--- src/rtl/cpu_defs.sv ---
// Shared CPU constants for the fetch stage: trap vectors, kernel-mode bit and
// the next-PC source encoding.
package cpu_defs;

    localparam logic [31:0] RESET_VEC  = 32'h8000_0000;
    localparam logic [31:0] IRQ_VEC    = 32'h8000_0004;
    localparam logic [31:0] EXC_VEC    = 32'h8000_0008;
    localparam int          KERNEL_BIT = 31;
    localparam logic [31:0] NOP        = 32'h0000_0000;

    typedef enum logic [2:0] {
        SRC_SEQ,
        SRC_EXC,
        SRC_HOLD,
        SRC_JR,
        SRC_JUMP,
        SRC_BRANCH,
        SRC_IRQ
    } pc_src_e;

    // Sequential increment wraps inside the low 31 bits so it can never enter kernel mode.
    function automatic logic [31:0] pc_incr(input logic [31:0] pc);
        return {pc[KERNEL_BIT], pc[30:0] + 31'd4};
    endfunction

endpackage

--- src/rtl/fetch_pc_unit_if.sv ---
// Bundle of control, instruction-memory and IF/ID signals around the fetch stage.
interface fetch_pc_unit_if;

    logic        stall;
    logic        branch_taken;
    logic [31:0] branch_target;
    logic        jump;
    logic [25:0] jump_index;
    logic        jr;
    logic [31:0] jr_target;
    logic        irq;
    logic        illegal_op;
    logic [31:0] instr_addr;
    logic [31:0] instr_in;
    logic [31:0] id_instr;
    logic [31:0] id_pc_plus4;
    logic        id_valid;
    logic [31:0] epc;
    logic        epc_we;

    // Master: hazard/decode control plus instruction memory; slave: the fetch unit.
    modport master (
        output stall, branch_taken, branch_target, jump, jump_index,
               jr, jr_target, irq, illegal_op, instr_in,
        input  instr_addr, id_instr, id_pc_plus4, id_valid, epc, epc_we
    );

    modport slave (
        input  stall, branch_taken, branch_target, jump, jump_index,
               jr, jr_target, irq, illegal_op, instr_in,
        output instr_addr, id_instr, id_pc_plus4, id_valid, epc, epc_we
    );

endinterface

--- src/rtl/fetch_pc_unit_if_id_reg.sv ---
// IF/ID pipeline register: captures instruction and PC+4, holds on stall,
// and turns into a bubble on flush.
module if_id_reg
    import cpu_defs::*;
(
    input  logic        clk,
    input  logic        reset,
    input  logic        load,
    input  logic        flush,
    input  logic [31:0] instr_in,
    input  logic [31:0] pc_plus4_in,
    output logic [31:0] id_instr,
    output logic [31:0] id_pc_plus4,
    output logic        id_valid
);

    logic [31:0] instr_q, instr_d;
    logic [31:0] pc_plus4_q, pc_plus4_d;
    logic        valid_q, valid_d;

    always_comb begin
        // NOTE: every signal gets a hold default first so no path can infer a latch.
        instr_d    = instr_q;
        pc_plus4_d = pc_plus4_q;
        valid_d    = valid_q;
        if (flush) begin
            instr_d = NOP;
            valid_d = 1'b0;
        end else if (load) begin
            instr_d    = instr_in;
            pc_plus4_d = pc_plus4_in;
            valid_d    = 1'b1;
        end
    end

    always_ff @(posedge clk) begin
        // NOTE: state updates use non-blocking assignments so every flop samples pre-edge values.
        if (reset) begin
            instr_q    <= NOP;
            pc_plus4_q <= 32'h0;
            valid_q    <= 1'b0;
        end else begin
            instr_q    <= instr_d;
            pc_plus4_q <= pc_plus4_d;
            valid_q    <= valid_d;
        end
    end

    assign id_instr    = instr_q;
    assign id_pc_plus4 = pc_plus4_q;
    assign id_valid    = valid_q;

endmodule

--- src/rtl/fetch_pc_unit.sv ---
// Program counter with trap/redirect selection feeding InstructionMemory, plus
// the IF/ID register and the EPC ($k0) write port.
module fetch_pc_unit #(
    parameter logic [31:0] RESET_VEC = cpu_defs::RESET_VEC,
    parameter logic [31:0] IRQ_VEC   = cpu_defs::IRQ_VEC,
    parameter logic [31:0] EXC_VEC   = cpu_defs::EXC_VEC
) (
    input  logic            clk,
    input  logic            reset,
    fetch_pc_unit_if.slave  bus
);

    import cpu_defs::*;

    logic [31:0] pc_q, pc_d;
    logic [31:0] epc_q, epc_d;
    logic        epc_we_q, epc_we_d;
    logic [31:0] pc_seq;
    logic        take_exc, take_irq;
    logic        if_load, if_flush;
    logic [31:0] id_pc_plus4;
    logic        id_valid;
    pc_src_e     src;

    // Exceptions outrank stall; in kernel mode both traps are masked (irq stays pending).
    always_comb begin
        pc_seq   = pc_incr(pc_q);
        take_exc = bus.illegal_op & id_valid & ~pc_q[KERNEL_BIT];
        take_irq = bus.irq & ~pc_q[KERNEL_BIT];
        if (take_exc)              src = SRC_EXC;
        else if (bus.stall)        src = SRC_HOLD;
        else if (bus.jr)           src = SRC_JR;
        else if (bus.jump)         src = SRC_JUMP;
        else if (bus.branch_taken) src = SRC_BRANCH;
        else if (take_irq)         src = SRC_IRQ;
        else                       src = SRC_SEQ;
    end

    always_comb begin
        pc_d     = pc_q;
        epc_d    = epc_q;
        epc_we_d = 1'b0;
        if_load  = 1'b0;
        if_flush = 1'b0;
        case (src)
            SRC_EXC: begin
                pc_d     = EXC_VEC;
                epc_d    = id_pc_plus4;
                epc_we_d = 1'b1;
                if_flush = 1'b1;
            end
            SRC_JR: begin
                pc_d     = bus.jr_target;
                if_flush = 1'b1;
            end
            SRC_JUMP: begin
                pc_d     = {pc_q[KERNEL_BIT], id_pc_plus4[30:28], bus.jump_index, 2'b00};
                if_flush = 1'b1;
            end
            SRC_BRANCH: begin
                pc_d     = {pc_q[KERNEL_BIT], bus.branch_target[30:0]};
                if_flush = 1'b1;
            end
            SRC_IRQ: begin
                // The fetched instruction is squashed, so return re-fetches from the current pc.
                pc_d     = IRQ_VEC;
                epc_d    = pc_q;
                epc_we_d = 1'b1;
                if_flush = 1'b1;
            end
            SRC_SEQ: begin
                pc_d    = pc_seq;
                if_load = 1'b1;
            end
            default: ;
        endcase
    end

    always_ff @(posedge clk) begin
        if (reset) begin
            pc_q     <= RESET_VEC;
            epc_q    <= 32'h0;
            epc_we_q <= 1'b0;
        end else begin
            pc_q     <= pc_d;
            epc_q    <= epc_d;
            epc_we_q <= epc_we_d;
        end
    end

    if_id_reg u_if_id (
        .clk         (clk),
        .reset       (reset),
        .load        (if_load),
        .flush       (if_flush),
        .instr_in    (bus.instr_in),
        .pc_plus4_in (pc_seq),
        .id_instr    (bus.id_instr),
        .id_pc_plus4 (id_pc_plus4),
        .id_valid    (id_valid)
    );

    assign bus.instr_addr  = pc_q;
    assign bus.id_pc_plus4 = id_pc_plus4;
    assign bus.id_valid    = id_valid;
    assign bus.epc         = epc_q;
    assign bus.epc_we      = epc_we_q;

    redirect_onehot: assert property (@(posedge clk) disable iff (reset)
        $onehot0({bus.jr, bus.jump, bus.branch_taken}));

endmodule

--- src/flat_wrapper.sv ---
// flat-port wrapper written by rule: the top's interface ports become plain ports
module fetch_pc_unit_flat import cpu_defs::*;
#(
    parameter logic [31:0] RESET_VEC = cpu_defs::RESET_VEC,
    parameter logic [31:0] IRQ_VEC   = cpu_defs::IRQ_VEC,
    parameter logic [31:0] EXC_VEC   = cpu_defs::EXC_VEC
)
  (clk, reset, bus_stall, bus_branch_taken, bus_branch_target, bus_jump, bus_jump_index, bus_jr, bus_jr_target, bus_irq, bus_illegal_op, bus_instr_in, bus_instr_addr, bus_id_instr, bus_id_pc_plus4, bus_id_valid, bus_epc, bus_epc_we);
  fetch_pc_unit_if bus_i ();
  input  logic clk;
  input  logic reset;
  input wire logic [$bits(bus_i.stall)-1:0] bus_stall;
  input wire logic [$bits(bus_i.branch_taken)-1:0] bus_branch_taken;
  input wire logic [$bits(bus_i.branch_target)-1:0] bus_branch_target;
  input wire logic [$bits(bus_i.jump)-1:0] bus_jump;
  input wire logic [$bits(bus_i.jump_index)-1:0] bus_jump_index;
  input wire logic [$bits(bus_i.jr)-1:0] bus_jr;
  input wire logic [$bits(bus_i.jr_target)-1:0] bus_jr_target;
  input wire logic [$bits(bus_i.irq)-1:0] bus_irq;
  input wire logic [$bits(bus_i.illegal_op)-1:0] bus_illegal_op;
  input wire logic [$bits(bus_i.instr_in)-1:0] bus_instr_in;
  output wire logic [$bits(bus_i.instr_addr)-1:0] bus_instr_addr;
  output wire logic [$bits(bus_i.id_instr)-1:0] bus_id_instr;
  output wire logic [$bits(bus_i.id_pc_plus4)-1:0] bus_id_pc_plus4;
  output wire logic [$bits(bus_i.id_valid)-1:0] bus_id_valid;
  output wire logic [$bits(bus_i.epc)-1:0] bus_epc;
  output wire logic [$bits(bus_i.epc_we)-1:0] bus_epc_we;
  assign bus_i.stall = bus_stall;
  assign bus_i.branch_taken = bus_branch_taken;
  assign bus_i.branch_target = bus_branch_target;
  assign bus_i.jump = bus_jump;
  assign bus_i.jump_index = bus_jump_index;
  assign bus_i.jr = bus_jr;
  assign bus_i.jr_target = bus_jr_target;
  assign bus_i.irq = bus_irq;
  assign bus_i.illegal_op = bus_illegal_op;
  assign bus_i.instr_in = bus_instr_in;
  assign bus_instr_addr = bus_i.instr_addr;
  assign bus_id_instr = bus_i.id_instr;
  assign bus_id_pc_plus4 = bus_i.id_pc_plus4;
  assign bus_id_valid = bus_i.id_valid;
  assign bus_epc = bus_i.epc;
  assign bus_epc_we = bus_i.epc_we;
  fetch_pc_unit #(.RESET_VEC(RESET_VEC), .IRQ_VEC(IRQ_VEC), .EXC_VEC(EXC_VEC)) u_core (.clk(clk), .reset(reset), .bus(bus_i));
endmodule
--- config.mk ---
export PLATFORM = asap7
export DESIGN_NAME = fetch_pc_unit_flat
export DESIGN_NICKNAME = d
export VERILOG_FILES = /design/src/rtl/cpu_defs.sv /design/src/rtl/fetch_pc_unit_if.sv /design/src/rtl/fetch_pc_unit_if_id_reg.sv /design/src/rtl/fetch_pc_unit.sv /design/src/flat_wrapper.sv
export SDC_FILE = /design/constraint.sdc
export NUM_CORES = 1
export LEC_CHECK = 0
export ABC_AREA = 1
export BUFFER_PORTS_ARGS = -buffer_cell BUFx2_ASAP7_75t_R
export CAP_MARGIN = 20
export CELL_PAD_IN_SITES_DETAIL_PLACEMENT = 0
export CELL_PAD_IN_SITES_GLOBAL_PLACEMENT = 1
export CORE_MARGIN = 0.5
export CORE_UTILIZATION = 40
export CORNER = TC
export DETAILED_ROUTE_END_ITERATION = 7
export PLACE_DENSITY_LB_ADDON = 0.15
export SYNTH_ARGS = -nofsm -noshare
export SYNTH_HDL_FRONTEND = slang
export SYNTH_SLANG_ARGS = --single-unit
--- constraint.sdc ---
# times in ps, capacitances in fF
create_clock -name clk -period 360 [get_ports clk]
set_clock_uncertainty 15 [all_clocks]
set_input_delay 72 -clock clk [delete_from_list [all_inputs] [get_ports clk]]
set_output_delay 72 -clock clk [all_outputs]
set_load 1 [all_outputs]
-- Yosys cells after proc, flatten, opt, wreduce, memory -nomap -nowiden
Index checks and enable logic that the tools add are counted.
- bits in registers: 130
- logic and storage cells: 41
- input bits: 130
- latch bits: 0
- memories: 0
- RAM bits: 0
- output and inout port bits: 130
- memory bits (read-only): 0
- divide/modulo/power cells: 0
- multipliers: 0
- $lt $le $gt $ge: 0
- reductions and logical operators: 9
- multiplexer cells: 11
- shift-type cells: 0
- $add $sub $neg: 1
- bitwise operators: 8
- equal/unequal tests: 5
- operators by type and width (operator ; count):
    $pmux 32 s6 ; 1
    $pmux 32 s2 ; 1
    $add 31x3->31 const B ; 1
    $mux 3 ; 6
    $eq 3x3->1 const B ; 3
    $reduce_bool 6->1 ; 1
    $not 1->1 ; 5
    $reduce_or 5->1 ; 1
    $reduce_and 4->1 ; 1
    $reduce_or 2->1 ; 2
    $and 1x1->1 ; 3
    $eq 3x1->1 const B ; 1
    $eq 3x2->1 const B ; 1
    $logic_not 3->1 ; 1
    $mux 1 ; 3
    $reduce_bool 3->1 ; 1
    $reduce_and 2->1 ; 1
    $reduce_bool 2->1 ; 1

-- Longest topological paths before layout
Gate-level depths: netlist of the first run.
- word-level depth: 13
- depth in mapped cells: 11
- gate-level depth less buffers: 10

-- Modules after synthesis
Synthesis of the first run repeated with hierarchy kept, for this count alone.
- cells, all modules: 998
- area total of the unflattened synthesis: 122.224 um^2
- by module, submodules not included (module ; area each (um^2) ; seq. area each (um^2) ; cells each ; instances):
    fetch_pc_unit ; 75.437 ; 18.954 ; 644 ; 1
    if_id_reg ; 46.787 ; 18.954 ; 354 ; 1

-- Worst setup path before layout of the first run
OpenSTA, ideal clock, no wires.
- path kind: input port to flip-flop
- start: in bus_jump
- end: reg u_core.pc_q[26] (netlist: u_core.bus.instr_addr[26])
- stages on the path: 10
- data required time: 324.0 ps
- slack: 44.1 ps
- path buffers: 1
- setup time: 21.0 ps
- data arrival time: 279.9 ps
- cells stage by stage: INVx2 -> NAND2x2 -> AOI21x1 -> NOR2x2 -> OAI21x1 -> NAND3x2 -> INVx6 -> BUFx12f -> NOR2x2 -> AOI21x1
- longest elaborated chain between the ends: 6
- elaborated cells between the ends (all ways): 12
- classes of those cells: eq/ne: 5; mux: 5; reduce/logical: 2
- RTL lines (element ; RTL line ; source):
    from (decl) ; flat_wrapper.sv:15 ; input wire logic [$bits(bus_i.jump)-1:0] bus_jump;
    $mux 3 (*) ; fetch_pc_unit.sv:33 ; else if (bus.jump) src = SRC_JUMP;
    $mux 3 (*) ; fetch_pc_unit.sv:32 ; else if (bus.jr) src = SRC_JR;
    $mux 3 (*) ; fetch_pc_unit.sv:31 ; else if (bus.stall) src = SRC_HOLD;
    $mux 3 (*) ; fetch_pc_unit.sv:30 ; if (take_exc) src = SRC_EXC;
    $eq 3x3->1, or another cell as far along ; fetch_pc_unit.sv:45 ; case (src)
    $pmux 32 s6 / $reduce_bool 6->1 (equally long branches) ; n/a ;
    to (signal assigned) ; fetch_pc_unit.sv:85 ; pc_q <= pc_d;
    to (decl) ; fetch_pc_unit.sv:15 ; logic [31:0] pc_q, pc_d;
Mark *: on every way between the ends. The rest lies on a longest branch, timed or not.
A chain may end at the register's enable or synchronous reset.

-- Final worst setup path of the first run
- start: reg u_core.pc_q[31] (netlist: u_core.bus.instr_addr[31])
- end: reg u_core.pc_q[13] (netlist: u_core.bus.instr_addr[13])
- longest elaborated chain between the ends: 10
- elaborated cells between the ends (all ways): 17
- classes of those cells: eq/ne: 5; mux: 7; bitwise: 3; reduce/logical: 2
- RTL lines (element ; RTL line ; source):
    $not 1->1 (*) ; fetch_pc_unit.sv:28, fetch_pc_unit.sv:29 ;
    $and 1x1->1 ; fetch_pc_unit.sv:29 ; take_irq = bus.irq & ~pc_q[KERNEL_BIT];
    $mux 3 ; fetch_pc_unit.sv:35 ; else if (take_irq) src = SRC_IRQ;
    $mux 3 ; fetch_pc_unit.sv:34 ; else if (bus.branch_taken) src = SRC_BRANCH;
    $mux 3 ; fetch_pc_unit.sv:33 ;
    $mux 3 ; fetch_pc_unit.sv:32 ;
    $mux 3 ; fetch_pc_unit.sv:31 ;
    $mux 3 (*) ; fetch_pc_unit.sv:30 ;
    $eq 3x3->1, or another cell as far along ; fetch_pc_unit.sv:45 ;
    $pmux 32 s6 / $reduce_bool 6->1 (equally long branches) ; n/a ;
Marks and branches as above.

==> impl_metrics.py, run 1 <==
metrics = {
    "run_status": {
        "outcome": "completed",
    },
    "worst_setup_path": {
        "critPathMaxFanout": 23,
        "cp.required_ps": 413,
        "reg2reg_launch_point": "u_core.bus.instr_addr[31]",
        "reg2reg_slack_ps": 15,
        "crit_path_end_kind": "flip-flop",
        "critical-path-slowest-cell": "DFFHQNx1_ASAP7_75t_R",
        "cpMostUsedCell": "BUFx3_ASAP7_75t_R",
        "critPathMaxStageDelay_ps": 71,
        "worstSetupPathType": "reg2reg",
        "r2r-end": "u_core.bus.instr_addr[13]",
        "timing.reg2reg.worst_path_depth": 8,
        "crit_path_cell_trace": "NAND2x2 > NOR2x1 > INVx4 > BUFx3 > NAND3x2 > BUFx3 > AND2x2 > AOI21x1",
        "worst_setup_path_start_kind": "flip-flop",
        "worst-endpoint-arrival_ps": 399,
    },
    "logic_synthesis": {
        "yosysWarningCount": 1,
        "synth_compound_gate_area_share_pct": 22.9,
        "sequential_cell_area_fraction_in_the_yosys_report_pct": 33.3,
        "synth.avg_cell_area_um2": 0.118,
        "area_share_of_fa_ha_maj_cells_after_synthesis_pct": 0,
        "dominant_combinational_cell_family_by_area_after_synthesis": "simple AND/OR/NAND/NOR gates",
        "synth_simple_gate_area_share_pct": 31.4,
        "synth_cells": 960,
        "yosys.area_share.xor_xnor_pct": 1.13,
        "synthDistinctLibCells": 33,
        "synthesis.nets": 1090,
        "ys_seq_elements": 130,
        "mapped_area_um2": 114,
    },
    "cts": {
        "tritoncts_clock_tree": "done",
        "worst_skew_pair.late_latency_ps": 86,
        "worst_setup_hold_path_clk_slew_ps": 17,
        "total_cts_buffers": 17,
        "ctsLongestPathBuffers": 2,
        "cts-root-buf": "BUFx4_ASAP7_75t_R",
        "clock_sinks": 130,
        "cts_repair_resize_count": 0,
        "h_tree_depth_reported_by_cts": 4,
    },
    "floorplan": {
        "start_util_pct": 40.4,
        "pin_count": 260,
        "std_cell_rows": 62,
        "chipHeight_um": 17.9,
        "floorplan.die_area_um2": 319,
        "die_width_um": 17.9,
        "core_area_um2": 281,
    },
    "drt": {
        "detail_route.drc_violations": 0,
        "first_pass_iters": 4,
        "postRouteWirelength_mm": 2.97,
        "via_count": 9137,
        "wire_per_inst_um": 2.20,
        "viasPerCell": 6.75,
        "drtIter0Drc": 88,
        "antenna_violating_nets_post_route": 0,
    },
    "placed_design": {
        "dp_hpwl_mm": 2.17,
        "gp_congestion": 0.554,
        "place_worst_setup_slack_ps": 2.15,
        "post-place-cells": 1317,
        "numPortBuffers": 258,
        "placed_area_um2": 135,
    },
    "worst_hold_path": {
        "hold_path.class": "in2reg",
        "hold_start": "bus_jr_target[31]",
        "min_delay_worst_endpoint": "u_core.bus.instr_addr[31]",
        "worst_hold_path.num_cells": 5,
    },
    "timing": {
        "final.setup.worst_slack_ps": 14.6,
        "unrepaired_setup_endpoints_after_global_routing": "no",
        "max_slew_headroom_at_the_worst_pin_pct": 48.7,
        "slew_violations": 0,
        "period_share_pct": 96.0,
        "final.min_clock_period_ps": 345,
        "final.setup.tns_ps": 0,
        "setup_viol": 0,
        "worst_pin_slew_ps": 164,
        "hold_viol": 0,
        "clock.fmax_mhz": 2890,
    },
    "power_and_ir_drop": {
        "vdd.ir_drop.worst_uv": 3030,
        "powerDensity_mw_per_mm2": 8740,
        "leakage_nw": 139,
    },
    "layout": {
        "final_cell_area_um2": 142,
        "layout.cells.non_filler": 1353,
        "num-fill-cells": 1657,
        "final_nets": 1346,
        "layout-drive-gt1-share_pct": 40.6,
        "areaGrowthSynthToFinish_pct": 25.0,
        "diodes": 0,
    },
    "global_routing": {
        "globalRoute.totalOverflow": 0,
        "grt_pass1_wl_mm": 4.44,
        "global_route.usage.total_pct": 11.2,
        "grt_pass1_vias": 8380,
        "grt_start_max_net_pins": 37,
    },
    "job": {
        "max_cap_viol_count": 0,
    },
}
-- through the flow --
stage	hold slack, ps	power, mW	utilization (%)
after floorplan	51.2	0.636	-
after detailed placement	49.8	0.698	47.9
final	7.81	1.24	50.6
after global routing	5.05	1.27	50.6
after CTS	7.11	1.25	50.6
after global placement	49.0	0.698	47.9
-- worst max-delay path: cells and delay by family, from the launching register on --
family | cells | cell delay (ps)
compound gates | 1 | 11
flops | 1 | 71
buf+inv | 3 | 111
simple gates | 4 | 111
-- power breakdown --
group | internal (mW) | total [mW] | switching, mW
clock | 0.355 | 0.559 | 0.204
sequential | 0.454 | 0.466 | 0.0118
combinational | 0.0933 | 0.218 | 0.124
-- synthesized netlist by cell type --
cell type / number / share of area [%]
INVx1_ASAP7_75t_R: 136 / 5.2
DFFHQNx1_ASAP7_75t_R: 130 / 33
NAND2x1_ASAP7_75t_R: 97 / 7.5
NOR2x1_ASAP7_75t_R: 82 / 6.3
AND3x1_ASAP7_75t_R: 73 / 5.6
AND2x2_ASAP7_75t_R: 55 / 4.2
AOI21x1_ASAP7_75t_R: 55 / 5.6
OA21x2_ASAP7_75t_R: 55 / 4.9
BUFx2_ASAP7_75t_R: 47 / 3.0
AO21x1_ASAP7_75t_R: 46 / 3.5
AO32x1_ASAP7_75t_R: 31 / 3.2
OAI21x1_ASAP7_75t_R: 30 / 3.1
NAND3x1_ASAP7_75t_R: 21 / 3.0
NAND2x2_ASAP7_75t_R: 19 / 2.4
INVx2_ASAP7_75t_R: 16 / 0.82
AO22x1_ASAP7_75t_R: 13 / 1.5
BUFx3_ASAP7_75t_R: 7 / 0.54
NOR2x2_ASAP7_75t_R: 7 / 0.90
XOR2x2_ASAP7_75t_R: 7 / 0.99
AND4x1_ASAP7_75t_R: 5 / 0.45
AOI22x1_ASAP7_75t_R: 5 / 0.64
BUFx4f_ASAP7_75t_R: 4 / 0.41
NOR3x1_ASAP7_75t_R: 4 / 0.56
BUFx12f_ASAP7_75t_R: 3 / 0.69
BUFx6f_ASAP7_75t_R: 3 / 0.38
OAI22x1_ASAP7_75t_R: 2 / 0.26
AND2x4_ASAP7_75t_R: 1 / 0.13
INVx4_ASAP7_75t_R: 1 / 0.077
INVx6_ASAP7_75t_R: 1 / 0.10
NAND3x2_ASAP7_75t_R: 1 / 0.26
OA211x2_ASAP7_75t_R: 1 / 0.10
OR3x1_ASAP7_75t_R: 1 / 0.077
XNOR2x2_ASAP7_75t_R: 1 / 0.14
-- cell families (layout without fill, tap and decap cells) --
| family | after synthesis | after routing |
|---|---|---|
| xor+xnor | 8 | 8 |
| flops | 130 | 130 |
| buf+inv | 218 | 487 |
| compound gates | 238 | 238 |
| simple gates | 366 | 366 |
-- what timing repair did --
item | CTS | global route
endpoints found under the hold margin | 2 | 0
hold buffers | 4 | 0
setup buffers | 0 | 0
-- how the worst max path moves through the flow --
stage,to,slack (ps),startpoint,cells after the start
detailed placement,u_core.bus.instr_addr[6],2,bus_stall,11
CTS,u_core.bus.instr_addr[27],17,u_core.bus.instr_addr[2],9
global placement,u_core.bus.instr_addr[6],3,bus_stall,11
finish,u_core.bus.instr_addr[13],15,u_core.bus.instr_addr[31],8
floorplan,u_core.bus.instr_addr[26],44,bus_jump,10
global route,u_core.bus.instr_addr[7],5,u_core.bus.instr_addr[31],9
-- per-layer routing --
layer / share of wire, % / GRT usage (%) / routed length, um
M7: 0 / 0 / 0
M6: 0 / 0 / 0
M5: 5.0 / 4.00 / 148
M4: 8.4 / 3.84 / 249
M3: 45 / 21.0 / 1340
M2: 42 / 26.5 / 1240
-- area by class of cell --
type	instances	area (um^2)	share of cell area, %
Timing Repair Buffer	301	23.3	16.4
Clock buffer	25	5.80	4.08
Clock inverter	7	1.39	0.975
Multi-Input combinational cell	612	63.0	44.3
Sequential cell	130	37.9	26.7
Inverter	154	7.10	5.00
Tap cell	124	3.62	2.54
-- registers in the layout, indices dropped and copies added, names as in the netlist --
signal / flops
u_core.bus.epc: 32
u_core.bus.epc_we: 1
u_core.bus.instr_addr: 32
u_core.u_if_id.id_instr: 32
u_core.u_if_id.id_pc_plus4: 32
u_core.u_if_id.id_valid: 1
-- cells in the final DEF, fill, tap and decap left out, types with 46 or more instances in the layout --
master	n
AND2x2_ASAP7_75t_R	55
DFFHQNx1_ASAP7_75t_R	130
AND3x1_ASAP7_75t_R	73
NAND2x1_ASAP7_75t_R	97
AO21x1_ASAP7_75t_R	46
BUFx2_ASAP7_75t_R	263
NOR2x1_ASAP7_75t_R	82
INVx1_ASAP7_75t_R	135
AOI21x1_ASAP7_75t_R	55
OA21x2_ASAP7_75t_R	55
Power figures use the tool's default switching activity.
==> run 2: changes to the inputs <==
--- a/config.mk
+++ b/config.mk
@@ -10,6 +10,7 @@
 export CAP_MARGIN = 20
 export CELL_PAD_IN_SITES_DETAIL_PLACEMENT = 0
 export CELL_PAD_IN_SITES_GLOBAL_PLACEMENT = 1
+export CORE_ASPECT_RATIO = 1.75
 export CORE_MARGIN = 0.5
 export CORE_UTILIZATION = 40
 export CORNER = TC
==> run 2 against run 1 <==
Effect of this change: critical path depth is 1 higher; global-route usage grew 0.46 points; critical path type unchanged; core utilization rose by 0.68 points; clock power rose by 19%; flip-flop and latch count did not move; worst hold slack worse by 2.8 ps; total power rose by 8.8%; largest power group unchanged; critical endpoint is now u_core.bus.instr_addr[8]; cell area rose by 1.3%; sequential share of layout area shrank 0.34 points.
==> impl_metrics.py, run 2 (synthesis gave the netlist of run 1 again) <==
metrics = {
    "floorplan": {
        "pin_count": 260,
        "floorplan.die_area_um2": 320,
        "chipHeight_um": 23.3,
        "core_area_um2": 281,
        "start_util_pct": 40.5,
        "std_cell_rows": 82,
        "die_width_um": 13.7,
    },
    "cts": {
        "tritoncts_clock_tree": "done",
        "total_cts_buffers": 17,
        "worst_skew_pair.late_latency_ps": 80,
        "ctsLongestPathBuffers": 2,
        "cts-root-buf": "BUFx8_ASAP7_75t_R",
        "h_tree_depth_reported_by_cts": 4,
        "worst_setup_hold_path_clk_slew_ps": 12,
        "clock_sinks": 130,
    },
    "power_and_ir_drop": {
        "vdd.ir_drop.worst_uv": 3340,
        "share_clk_of_total_power_pct": 49.1,
        "total_switching_power_uw": 341,
        "power_frac_comb_pct": 16.3,
        "switching_share_pct": 25.2,
        "powerDensity_mw_per_mm2": 9380,
        "intPower_mw": 1.01,
        "leakage_nw": 141,
        "power_frac_seq_pct": 34.7,
    },
    "job": {
        "max_cap_viol_count": 0,
    },
    "timing": {
        "hold-worst-slack_ps": 5.02,
        "unrepaired_setup_endpoints_after_global_routing": "no",
        "setup_viol": 0,
        "final.min_clock_period_ps": 347,
        "final.setup.tns_ps": 0,
        "slew_violations": 0,
        "period_share_pct": 96.4,
        "worst_pin_slew_ps": 189,
        "hold_viol": 0,
        "final.setup.worst_slack_ps": 13.0,
        "clock.fmax_mhz": 2880,
        "max_slew_headroom_at_the_worst_pin_pct": 41.1,
    },
    "placed_design": {
        "place_worst_setup_slack_ps": 2.24,
        "dp_hpwl_mm": 2.28,
        "gp_congestion": 0.548,
        "numPortBuffers": 258,
    },
    "run_status": {
        "outcome": "completed",
    },
    "worst_setup_path": {
        "crit_path_end_kind": "flip-flop",
        "critPathMaxFanout": 39,
        "cp.required_ps": 401,
        "worst_setup_path_start_kind": "flip-flop",
        "worst-endpoint-arrival_ps": 388,
        "worstSetupPathType": "reg2reg",
    },
    "global_routing": {
        "globalRoute.totalOverflow": 0,
        "grt_pass1_wl_mm": 4.62,
        "global_route.usage.total_pct": 11.7,
        "grt_start_max_net_pins": 40,
        "grt_pass1_vias": 8503,
    },
    "drt": {
        "via_count": 8978,
        "wire_per_inst_um": 2.18,
        "drtIter0Drc": 162,
        "first_pass_iters": 3,
        "routed_length_on_m4_um": 208,
        "viasPerCell": 6.46,
        "m2Wirelength_mm": 1.11,
        "detail_route.drc_violations": 0,
        "postRouteWirelength_mm": 3.03,
        "detailroute.wirelength.m3_mm": 1.61,
        "antenna_violating_nets_post_route": 0,
    },
    "layout": {
        "layout_common_cells": "BUFx2_ASAP7_75t_R (263), INVx1_ASAP7_75t_R (135), DFFHQNx1_ASAP7_75t_R (130)",
        "layout-drive-gt1-share_pct": 40.5,
        "areaGrowthSynthToFinish_pct": 26.6,
        "final_nets": 1342,
        "layout.cells.most_common": "BUFx2_ASAP7_75t_R",
        "diodes": 0,
        "num-fill-cells": 1686,
    },
    "worst_hold_path": {
        "hold_path.class": "in2reg",
    },
}
-- run 2: changes by cell type in the layout (fill, tap and decap cells not counted), moves of 2 or more --
cell / change
CKINVDCx5p33_ASAP7_75t_R: -2
BUFx3_ASAP7_75t_R: -5
BUFx16f_ASAP7_75t_R: +16
INVx3_ASAP7_75t_R: +2
BUFx10_ASAP7_75t_R: -17
BUFx4f_ASAP7_75t_R: +4
INVx5_ASAP7_75t_R: -2
BUFx6f_ASAP7_75t_R: +3
-- run 2: through the flow --
stage | instances | util (%) | power [mW] | area [um^2]
floorplan | 960 | - | 0.636 | 114
global placement | 1354 | 48.3 | 0.699 | 136
detailed placement | 1354 | 48.3 | 0.699 | 136
CTS | 1389 | 51.2 | 1.36 | 144
global route | 1389 | 51.2 | 1.39 | 144
finish | 1389 | 51.2 | 1.35 | 144
-- run 2: power by group through the flow --
stage                     Combinational [mW]  Sequential [mW]  Clock, mW
after floorplan                        0.158            0.478          0
after global placement                 0.219            0.480          0
after detailed placement               0.220            0.480          0
after CTS                              0.221            0.469      0.671
after global routing                   0.230            0.469      0.686
final                                  0.220            0.469      0.663
-- run 2: worst paths after layout --
path                                           startpoint                        to  slack, ps  depth (start not counted)
worst max register to register  u_core.bus.instr_addr[31]  u_core.bus.instr_addr[8]         13                          9
worst max-delay path            u_core.bus.instr_addr[31]  u_core.bus.instr_addr[8]         13                          9
worst min-delay path                     bus_jr_target[1]  u_core.bus.instr_addr[1]          5                          3
worst min register to register         u_core.bus.epc[31]        u_core.bus.epc[31]         50                          3
-- run 2: worst max-delay path, stage by stage, from the launching register on --
cell                  delay [ps]
DFFHQNx1_ASAP7_75t_R          67
NAND2x1_ASAP7_75t_R           32
AOI21x1_ASAP7_75t_R           20
INVx1_ASAP7_75t_R             41
NAND2x1_ASAP7_75t_R           25
BUFx6f_ASAP7_75t_R            33
BUFx6f_ASAP7_75t_R            34
OAI21x1_ASAP7_75t_R           15
NOR2x1_ASAP7_75t_R            15
AOI21x1_ASAP7_75t_R           13
-- run 2: routing by layer --
| metal | GRT usage (%) | part of all wire (%) | vias up |
|---|---|---|---|
| M6 | 0 | 0 | 0 |
| M2 | 23.5 | 37 | 4787 |
| M7 | 0 | 0 | - |
| M3 | 26.2 | 53 | 462 |
| M1 | - | - | 3607 |
| M5 | 3.24 | 3.3 | 0 |
| M4 | 3.47 | 6.9 | 122 |
-- run 2: layout make-up --
cell class                      instances  area [um^2]  area share, %
Timing Repair Buffer                  297         23.1           16.0
Clock inverter                          3        0.219          0.152
Tap cell                              164         4.78           3.32
Clock buffer                           29         7.84           5.45
Multi-Input combinational cell        612         63.0           43.8
Inverter                              154         7.10           4.93
Sequential cell                       130         37.9           26.3
-- run 2: what timing repair did --
action | 4_1_cts | 5_1_grt
resized for setup | 0 | 1
hold buffers | 3 | 0
setup buffers | 0 | 0
hold endpoints to repair | 2 | 0
setup endpoints to repair | 0 | 1
==> run 3: changes to the inputs <==
--- a/config.mk
+++ b/config.mk
@@ -10,11 +10,12 @@
 export CAP_MARGIN = 20
 export CELL_PAD_IN_SITES_DETAIL_PLACEMENT = 0
 export CELL_PAD_IN_SITES_GLOBAL_PLACEMENT = 1
-export CORE_ASPECT_RATIO = 1.75
+export CORE_ASPECT_RATIO = 0.5
 export CORE_MARGIN = 0.5
 export CORE_UTILIZATION = 40
 export CORNER = TC
 export DETAILED_ROUTE_END_ITERATION = 7
+export MAX_ROUTING_LAYER = M5
 export PLACE_DENSITY_LB_ADDON = 0.15
 export SYNTH_ARGS = -nofsm -noshare
 export SYNTH_HDL_FRONTEND = slang
==> run 3 against run 2 <==
Effect of this change: cell count shrank 5.4%; register-to-register slack gained 2 ps; cell area shrank 1.7%; via count grew 1.9%; total power shrank 1.4%; non-clock buffer count grew 1; count of clock-buffer cells in the layout shrank 1; fmax grew 0.66%; first-iteration DRC count shrank 19%; core utilization shrank 1.1 points; largest power group unchanged; highest routed layer unchanged.
==> impl_metrics.py, run 3 (synthesis gave the netlist of run 1 again) <==
metrics = {
    "drt": {
        "wire_per_inst_um": 2.19,
        "postRouteWirelength_mm": 2.88,
        "detailroute.wirelength.m3_mm": 1.37,
        "m2Wirelength_mm": 1.15,
        "antenna_violating_nets_post_route": 0,
        "viasPerCell": 6.96,
        "detail_route.drc_violations": 0,
        "routed_length_on_m4_um": 210,
        "first_pass_iters": 4,
        "drtIter0Drc": 131,
        "maxUsedRoutingLayer": "M5",
        "via_count": 9150,
    },
    "power_and_ir_drop": {
        "total_switching_power_uw": 341,
        "power_frac_comb_pct": 16.5,
        "leakage_nw": 141,
        "vdd.ir_drop.worst_uv": 3650,
        "intPower_uw": 990,
        "power_frac_seq_pct": 35.2,
        "switching_share_pct": 25.6,
        "share_clk_of_total_power_pct": 48.4,
        "powerDensity_mw_per_mm2": 9420,
    },
    "cts": {
        "worst_setup_hold_path_clk_slew_ps": 13,
        "cts-root-buf": "BUFx8_ASAP7_75t_R",
        "worst_skew_pair.late_latency_ps": 79,
        "total_cts_buffers": 17,
        "h_tree_depth_reported_by_cts": 4,
        "postCtsSetupBuffers": 0,
        "tritoncts_clock_tree": "done",
        "cts_repair_resize_count": 0,
        "ctsLongestPathBuffers": 2,
        "clock_sinks": 130,
    },
    "layout": {
        "final_cell_area_um2": 141,
        "num-fill-cells": 1586,
        "areaGrowthSynthToFinish_pct": 24.4,
        "layout.cells.most_common": "BUFx2_ASAP7_75t_R",
        "layout_common_cells": "BUFx2_ASAP7_75t_R (261), INVx1_ASAP7_75t_R (135), DFFHQNx1_ASAP7_75t_R (130)",
        "diodes": 0,
        "layout-drive-gt1-share_pct": 40.5,
        "layout.cells.non_filler": 1314,
        "final_nets": 1343,
    },
    "timing": {
        "clock.fmax_mhz": 2900,
        "unrepaired_setup_endpoints_after_global_routing": "no",
        "slew_violations": 0,
        "max_slew_headroom_at_the_worst_pin_pct": 48.2,
        "final.min_clock_period_ps": 345,
        "hold_viol": 0,
        "final.setup.tns_ps": 0,
        "hold-worst-slack_ps": 4.51,
        "period_share_pct": 95.8,
        "final.setup.worst_slack_ps": 15.3,
        "worst_pin_slew_ps": 166,
        "setup_viol": 0,
    },
    "floorplan": {
        "chipHeight_um": 12.9,
        "core_area_um2": 282,
        "std_cell_rows": 44,
        "pin_count": 260,
        "start_util_pct": 40.3,
        "floorplan.die_area_um2": 321,
        "die_width_um": 24.8,
    },
    "worst_setup_path": {
        "worst-endpoint-arrival_ps": 394,
        "crit_path_end_kind": "flip-flop",
        "critPathMaxFanout": 14,
        "worst_setup_path_start_kind": "flip-flop",
        "cpMostUsedCell": "NAND2x2_ASAP7_75t_R",
        "critical-path-slowest-cell": "DFFHQNx1_ASAP7_75t_R",
        "crit_path_cell_trace": "NAND2x2 > NOR2x1 > INVx4 > AND2x4 > OAI21x1 > NAND3x2 > INVx6 > BUFx6f > NAND2x2 > AOI21x1",
        "worstSetupPathType": "reg2reg",
        "cp_top_family": "simple AND/OR/NAND/NOR gates",
        "critPathMaxStageDelay_ps": 68,
        "timing.critical_path.buf_inv": 3,
        "cp.required_ps": 410,
    },
    "placed_design": {
        "gp_congestion": 0.630,
        "post-place-cells": 1281,
        "place_worst_setup_slack_ps": 2.90,
        "dp_hpwl_mm": 2.15,
        "placed_area_um2": 134,
        "numPortBuffers": 258,
    },
    "job": {
        "max_cap_viol_count": 0,
    },
    "run_status": {
        "outcome": "completed",
    },
    "global_routing": {
        "grt_start_max_net_pins": 65,
        "grt_pass1_wl_mm": 4.42,
        "grt_pass1_vias": 8696,
        "global_route.usage.total_pct": 14.4,
        "globalRoute.totalOverflow": 0,
    },
    "worst_hold_path": {
        "hold_path.class": "in2reg",
    },
}
## run 3: changes by cell type in the layout (fill, tap and decap cells not counted), sizes merged
cell	previous run	this run
INV	157	158
## run 3: worst min-delay path, stage by stage
cell	delay, ps
BUFx2_ASAP7_75t_R	16
AOI22x1_ASAP7_75t_R	11
AOI21x1_ASAP7_75t_R	9
## run 3: layer usage
metal  GRT usage (%)  up-vias
M7                 -        -
M3              22.0      487
M2              24.7     4829
M5              3.97        0
M1                 -     3609
M6                 -        0
M4              3.33      225
## run 3: final timing paths
check	end	slack [ps]	from	cells past startpoint
setup / recovery	u_core.bus.instr_addr[27]	15	u_core.bus.instr_addr[31]	10
hold reg to reg	u_core.bus.epc[31]	50	u_core.bus.epc[31]	3
setup reg to reg	u_core.bus.instr_addr[27]	15	u_core.bus.instr_addr[31]	10
hold / removal	u_core.bus.instr_addr[0]	5	bus_jr_target[0]	3
## run 3: layout make-up
type                    count  area (um^2)  share of cell area (%)
well taps                  88         2.57                    1.81
clock inverters             4        0.292                   0.206
multi-input cells         612         63.0                    44.5
flip-flops and latches    130         37.9                    26.8
clock buffers              28         7.49                    5.30
repair buffers            298         23.1                    16.3
inverters                 154         7.10                    5.02
## run 3: stage by stage
step / power [mW] / utilization, %
2_1_floorplan: 0.636 / -
3_3_place_gp: 0.699 / 47.3
3_5_place_dp: 0.699 / 47.3
4_1_cts: 1.34 / 50.1
5_1_grt: 1.36 / 50.1
6_report: 1.33 / 50.1
## run 3: repair_timing
| item | CTS | global route |
|---|---|---|
| endpoints found under the hold margin | 1 | 0 |
| hold buffers | 1 | 0 |
| setup endpoints to repair | 0 | 0 |
## run 3: power groups by stage
stage	logic (mW)	clock network, mW	registers, mW
after global routing	0.230	0.665	0.469
after detailed placement	0.220	0	0.480
after floorplan	0.158	0	0.478
after global placement	0.219	0	0.480
after CTS	0.221	0.649	0.469
final	0.219	0.644	0.469
